--- src/rtl/keccak_pkg.sv ---
// keccak_pkg: shared constants and FSM state type for the Keccak unpadder.
package keccak_pkg;
  localparam int LANE_W = 64;
  localparam int LANES = 9;
  localparam int RATE_W = LANE_W * LANES;
  localparam logic [7:0] PAD_FIRST = 8'h01;
  localparam int PAD_LAST_BIT = 7;
  typedef enum logic [1:0] {IDLE, SCAN, STREAM} state_t;
endpackage

--- src/rtl/keccak_lane_scan.sv ---
// keccak_lane_scan: finds the highest nonzero byte of a lane and checks it is the pad marker.
module keccak_lane_scan
  import keccak_pkg::*;
(
  input  logic [LANE_W-1:0] lane,
  input  logic              mask_top,
  output logic              found,
  output logic [2:0]        byte_idx,
  output logic              marker_ok
);
  logic [LANE_W-1:0] m;
  always_comb begin
    m = lane;
    m[LANE_W-8+PAD_LAST_BIT] = lane[LANE_W-8+PAD_LAST_BIT] & ~mask_top;
    found = 1'b0;
    byte_idx = 3'd0;
    for (int b = 0; b < 8; b++)
      if (|m[8*b +: 8]) begin
        found = 1'b1;
        byte_idx = 3'(b);
      end
    marker_ok = m[8*byte_idx +: 8] == PAD_FIRST;
  end
endmodule

--- src/rtl/keccak_unpadder.sv ---
// keccak_unpadder: streams rate blocks out lane by lane, validating pad10*1 on the final block.
module keccak_unpadder #(
  parameter int LANES = 9
) (
  input  logic                  clk,
  input  logic                  rst_n,
  input  logic [64*LANES-1:0]   blk_in,
  input  logic                  blk_valid,
  input  logic                  blk_last,
  output logic                  blk_ready,
  output logic [63:0]           word_out,
  output logic [3:0]            word_bytes,
  output logic                  word_last,
  output logic                  word_valid,
  input  logic                  word_ready,
  output logic                  pad_err
);
  import keccak_pkg::*;
  localparam logic [3:0] LAST_LANE = 4'(LANES - 1);
  state_t state, state_n;
  logic [64*LANES-1:0] blk_r, blk_n;
  logic [3:0] idx, idx_n, nwords, nwords_n, nlast, nlast_n;
  logic fin, fin_n, err_n, up, found, marker_ok, at_end;
  logic [2:0] byte_idx;
  logic [6:0] l;
  logic [63:0] lane, keep;
  assign lane = blk_r[64*(LANES-1-int'(idx)) +: 64];
  keccak_lane_scan u_scan (
    .lane(lane),
    .mask_top(idx == LAST_LANE),
    .found(found),
    .byte_idx(byte_idx),
    .marker_ok(marker_ok)
  );
  // message length = 8*lane + byte of the marker
  assign l = {idx, byte_idx};
  assign at_end = idx == nwords - 4'd1;
  assign blk_ready = up && state == IDLE;
  assign word_valid = state == STREAM;
  assign word_last = word_valid && fin && at_end;
  assign word_bytes = word_valid ? (at_end ? nlast : 4'd8) : 4'd0;
  always_comb
    for (int b = 0; b < 8; b++)
      keep[8*b +: 8] = {8{4'(b) < word_bytes}};
  assign word_out = lane & keep;
  always_comb begin
    state_n = state;
    blk_n = blk_r;
    idx_n = idx;
    nwords_n = nwords;
    nlast_n = nlast;
    fin_n = fin;
    err_n = 1'b0;
    case (state)
      IDLE:
        if (blk_valid && blk_ready) begin
          blk_n = blk_in;
          fin_n = blk_last;
          nwords_n = 4'(LANES);
          nlast_n = 4'd8;
          idx_n = blk_last ? LAST_LANE : 4'd0;
          state_n = blk_last ? SCAN : STREAM;
        end
      SCAN:
        if ((idx == LAST_LANE && !lane[56+PAD_LAST_BIT]) || (found && !marker_ok) || (!found && idx == 4'd0)) begin
          err_n = 1'b1;
          state_n = IDLE;
        end else if (found) begin
          nwords_n = l == 7'd0 ? 4'd1 : 4'((l + 7'd7) >> 3);
          nlast_n = l[2:0] != 3'd0 ? {1'b0, l[2:0]} : (l == 7'd0 ? 4'd0 : 4'd8);
          idx_n = 4'd0;
          state_n = STREAM;
        end else
          idx_n = idx - 4'd1;
      STREAM:
        if (word_ready) begin
          idx_n = idx + 4'd1;
          state_n = at_end ? IDLE : STREAM;
        end
      default: state_n = IDLE;
    endcase
  end
  always_ff @(posedge clk or negedge rst_n)
    if (!rst_n) begin
      state <= IDLE;
      blk_r <= '0;
      idx <= '0;
      nwords <= '0;
      nlast <= '0;
      fin <= 1'b0;
      pad_err <= 1'b0;
      up <= 1'b0;
    end else begin
      state <= state_n;
      blk_r <= blk_n;
      idx <= idx_n;
      nwords <= nwords_n;
      nlast <= nlast_n;
      fin <= fin_n;
      pad_err <= err_n;
      up <= 1'b1;
    end
endmodule

--- config.mk ---
export PLATFORM = asap7
export DESIGN_NAME = keccak_unpadder
export DESIGN_NICKNAME = d
export VERILOG_FILES = /design/src/rtl/keccak_pkg.sv /design/src/rtl/keccak_lane_scan.sv /design/src/rtl/keccak_unpadder.sv
export SDC_FILE = /design/constraint.sdc
export NUM_CORES = 2
export LEC_CHECK = 0
export BUFFER_PORTS_ARGS = -buffer_cell BUFx2_ASAP7_75t_R
export CELL_PAD_IN_SITES_DETAIL_PLACEMENT = 0
export CELL_PAD_IN_SITES_GLOBAL_PLACEMENT = 1
export CORE_UTILIZATION = 49
export CORNER = WC
export DETAILED_ROUTE_END_ITERATION = 10
export PLACE_DENSITY_LB_ADDON = 0.05
export SLEW_MARGIN = 0
export SYNTH_ARGS = -nofsm -noshare
export SYNTH_HDL_FRONTEND = slang
export SYNTH_HIERARCHICAL = 1
export SYNTH_MINIMUM_KEEP_SIZE = 0
export SYNTH_SLANG_ARGS = --single-unit
--- constraint.sdc ---
# times in ps, capacitances in fF
create_clock -name clk -period 3100 [get_ports clk]
set_clock_uncertainty 5 [all_clocks]
set_input_delay 465 -clock clk [delete_from_list [all_inputs] [get_ports clk]]
set_output_delay 465 -clock clk [all_outputs]
set_load 1 [all_outputs]
==> metrics.cfg <==
[run_status]
outcome=finished clean

[routing]
routedWlPerCell_um=2.961
vias_per_cell=7.764
wl_um=13750
dr_wl_m3_um=5780
drt_pass1_iterations=6
routed-wl-m4_um=2202
wl_m2_um=5241
drc=0
drt_iter0_markers=1193
vias=36050
antenna_left=0

[cts]
cts_resized=0
cts_root_buf=BUFx8
cts.sinks=593
cts_setup_buffers=0
cts_tree=done
cts-buffers-inserted=37
htreeDepth=2
cts.clk_slew.worst_paths_ps=24
cts_hold_buf=0
cts_buffer_depth=3
clk_latency_ps=137

[synth]
ys_types=43
synth.most_common_cell=DFFASRHQNx1
ys_seq_area_frac=0.4870
synth_top_area_cell=DFFASRHQNx1
ys_ff_latch=593
syn_area_um2=461.6
synth_top_area_share=0.4870
ys_top_cells_by_area=DFFASRHQNx1, AO21x1, AND2x2, NOR2x1, OA211x2
avgSynthCellArea_um2=0.1399
yosys_warnings=33
synth_ff_type=DFFASRHQNx1
syn_inst=3300
synthArstFlopShare=1.000
synthTopCellsByCount=DFFASRHQNx1, AO21x1, INVx1, AND2x2, NOR2x1

[grt]
grt_max_degree=108
grt-ovfl-total=0
top_usage_layer=M2
grt_pass1_wl_um=19460
use_m2=0.3861
grt_util_m3=0.2555
first_global_vias=30550
grtUsagem4=0.06820
gr-usage-all-layers=0.1486

[critical_path]
cp_common_cell=BUFx2
path_buf_inv=3
critPathRequiredTime_ps=2630
path_class=reg -> out
slowest_delay_ps=166
critPathTopFamily=simple AND/OR/NAND/NOR gates
critPathSlowestCell=AND3x2
crit_arrival_ps=1059
worstPathCellList=BUFx2 -> BUFx5 -> AND3x2 -> NOR2x2 -> OR2x2 -> AO32x1 -> AND2x4 -> BUFx2
r2r_setup_slack_ps=1581
crit_path_end_kind=output port
startpoint_type=flip-flop
critPathMaxFanout=68

[die]
pin_count=653
initial_core_util=0.4941
die_w_um=32.69
dieArea_um2=1069
die_y_um=32.69
design.core.area_um2=934.2
row_count=113

[timing]
setup_violations=0
timing.fmax_ghz=0.6540
period_share=0.4932
final_max_slew_viol_count=0
tightest_slew_ps=312.1
maxSlewHeadroom=0.02476
fin_setup_tns_ps=0
fin_crit_ps=1529
hold_violations=0
setup_slack_ps=1571
grt_setup_unrepaired=false

[place]
io_buffers=652
place_area_um2=523.9
place_congestion=0.6121
place_ws_ps=1601
dp_cells=4579
hpwl_um=10150

[finish]
stdcell_count=4643
antenna_cells=0
nNetsFinal=4916
fin_area_um2=538.5
multi_input_area_um2=197.9
num-fill-cells=5271
regArea_um2=224.8
syn2layout_area_growth_pct=16.65
final_layout_size_suffix_gt1_frac=0.3133

[run]
maxCapViolCount=0

[power]
pwr_density_cell_nw_per_um2=1737
p_leak_nw=5260
irDropWorstVdd_v=0.0006777

[min_path]
min_path_type=reg -> reg

[area by class of cell]
| class | count | share of cell area |
|---|---|---|
| Clock buffer | 52 | 0.02497 |
| Clock inverter | 12 | 0.002085 |
| Inverter | 340 | 0.02789 |
| Multi-Input combinational cell | 2075 | 0.3674 |
| Sequential cell | 593 | 0.4175 |
| Tap cell | 283 | 0.01533 |
| Tie cell | 594 | 0.04825 |
| Timing Repair Buffer | 694 | 0.09656 |
[path summary, 6_finish.rpt]
check                                         end                   from  cells past startpoint
max                                  word_out[49]     idx[0]$_DFFE_PN0P_                      8
min                         nwords[2]$_DFFE_PN0P_  nwords[2]$_DFFE_PN0P_                      1
max reg2reg                  nlast[0]$_DFFE_PN0P_     idx[0]$_DFFE_PN0P_                     19
min reg2reg                 nwords[2]$_DFFE_PN0P_  nwords[2]$_DFFE_PN0P_                      1
max in group asynchronous   blk_r[66]$_DFFE_PN0P_                  rst_n                      5
min in group asynchronous  blk_r[296]$_DFFE_PN0P_                  rst_n                      1
[power by group]
group | internal (W) | total, W | switching (W)
registers | 0.000294 | 0.000348 | 0.0000526
clock network | 0.0000722 | 0.000137 | 0.0000646
logic | 0.000216 | 0.000450 | 0.000230
total | 0.000583 | 0.000935 | 0.000347
[flip-flops by register name, indices dropped and copies added (netlist names)]
| signal | cells |
|---|---|
| idx | 4 |
| up | 1 |
| state | 2 |
| pad_err | 1 |
| fin | 1 |
| nlast | 4 |
| blk_r | 576 |
| nwords | 4 |
[layer usage]
metal,part of all wire,up-vias
M6,0.00065,0
M1,-,12440
M5,0.038,10
M4,0.16,439
M7,0,-
M3,0.42,3064
M2,0.38,20090
[logic make-up (layout without fill, tap and decap cells)]
kind of cell	after synthesis	after routing	share of synthesized area
compound gates	914	914	0.1987
xor+xnor	10	10	0.003506
buf+inv	631	1098	0.08433
flops	593	593	0.4870
other cells	1	594	0.00009476
simple gates	1151	1151	0.2264
[cell usage in the layout, fill, tap and decap left out, types with 20 or more instances in the layout]
cell type / Yosys / final
AND2x2: 318 / 318
AND2x4: 34 / 34
AND3x1: 155 / 155
AO21x1: 588 / 588
AO32x1: 39 / 39
BUFx16f: 0 / 32
BUFx2: 208 / 664
BUFx5: 0 / 20
DFFASRHQNx1: 593 / 593
INVx1: 336 / 336
NAND2x1: 139 / 139
NOR2x1: 291 / 291
OA211x2: 148 / 148
OA21x2: 46 / 46
OAI22x1: 60 / 60
OR2x2: 37 / 37
OR3x1: 75 / 75
OR4x1: 84 / 84
TIEHIx1: 1 / 594
[per-stage QoR]
stage	power, W	util	hold WS [ps]
global route	0.0009635	0.5764	90.72
finish	0.0009352	0.5764	87.45
floorplan	0.0007283	-	82.96
detailed placement	0.0007930	0.5608	88.51
CTS	0.0009292	0.5764	88.27
global placement	0.0007917	0.5608	87.74
Note: power is estimated with default switching activity, not from simulation.
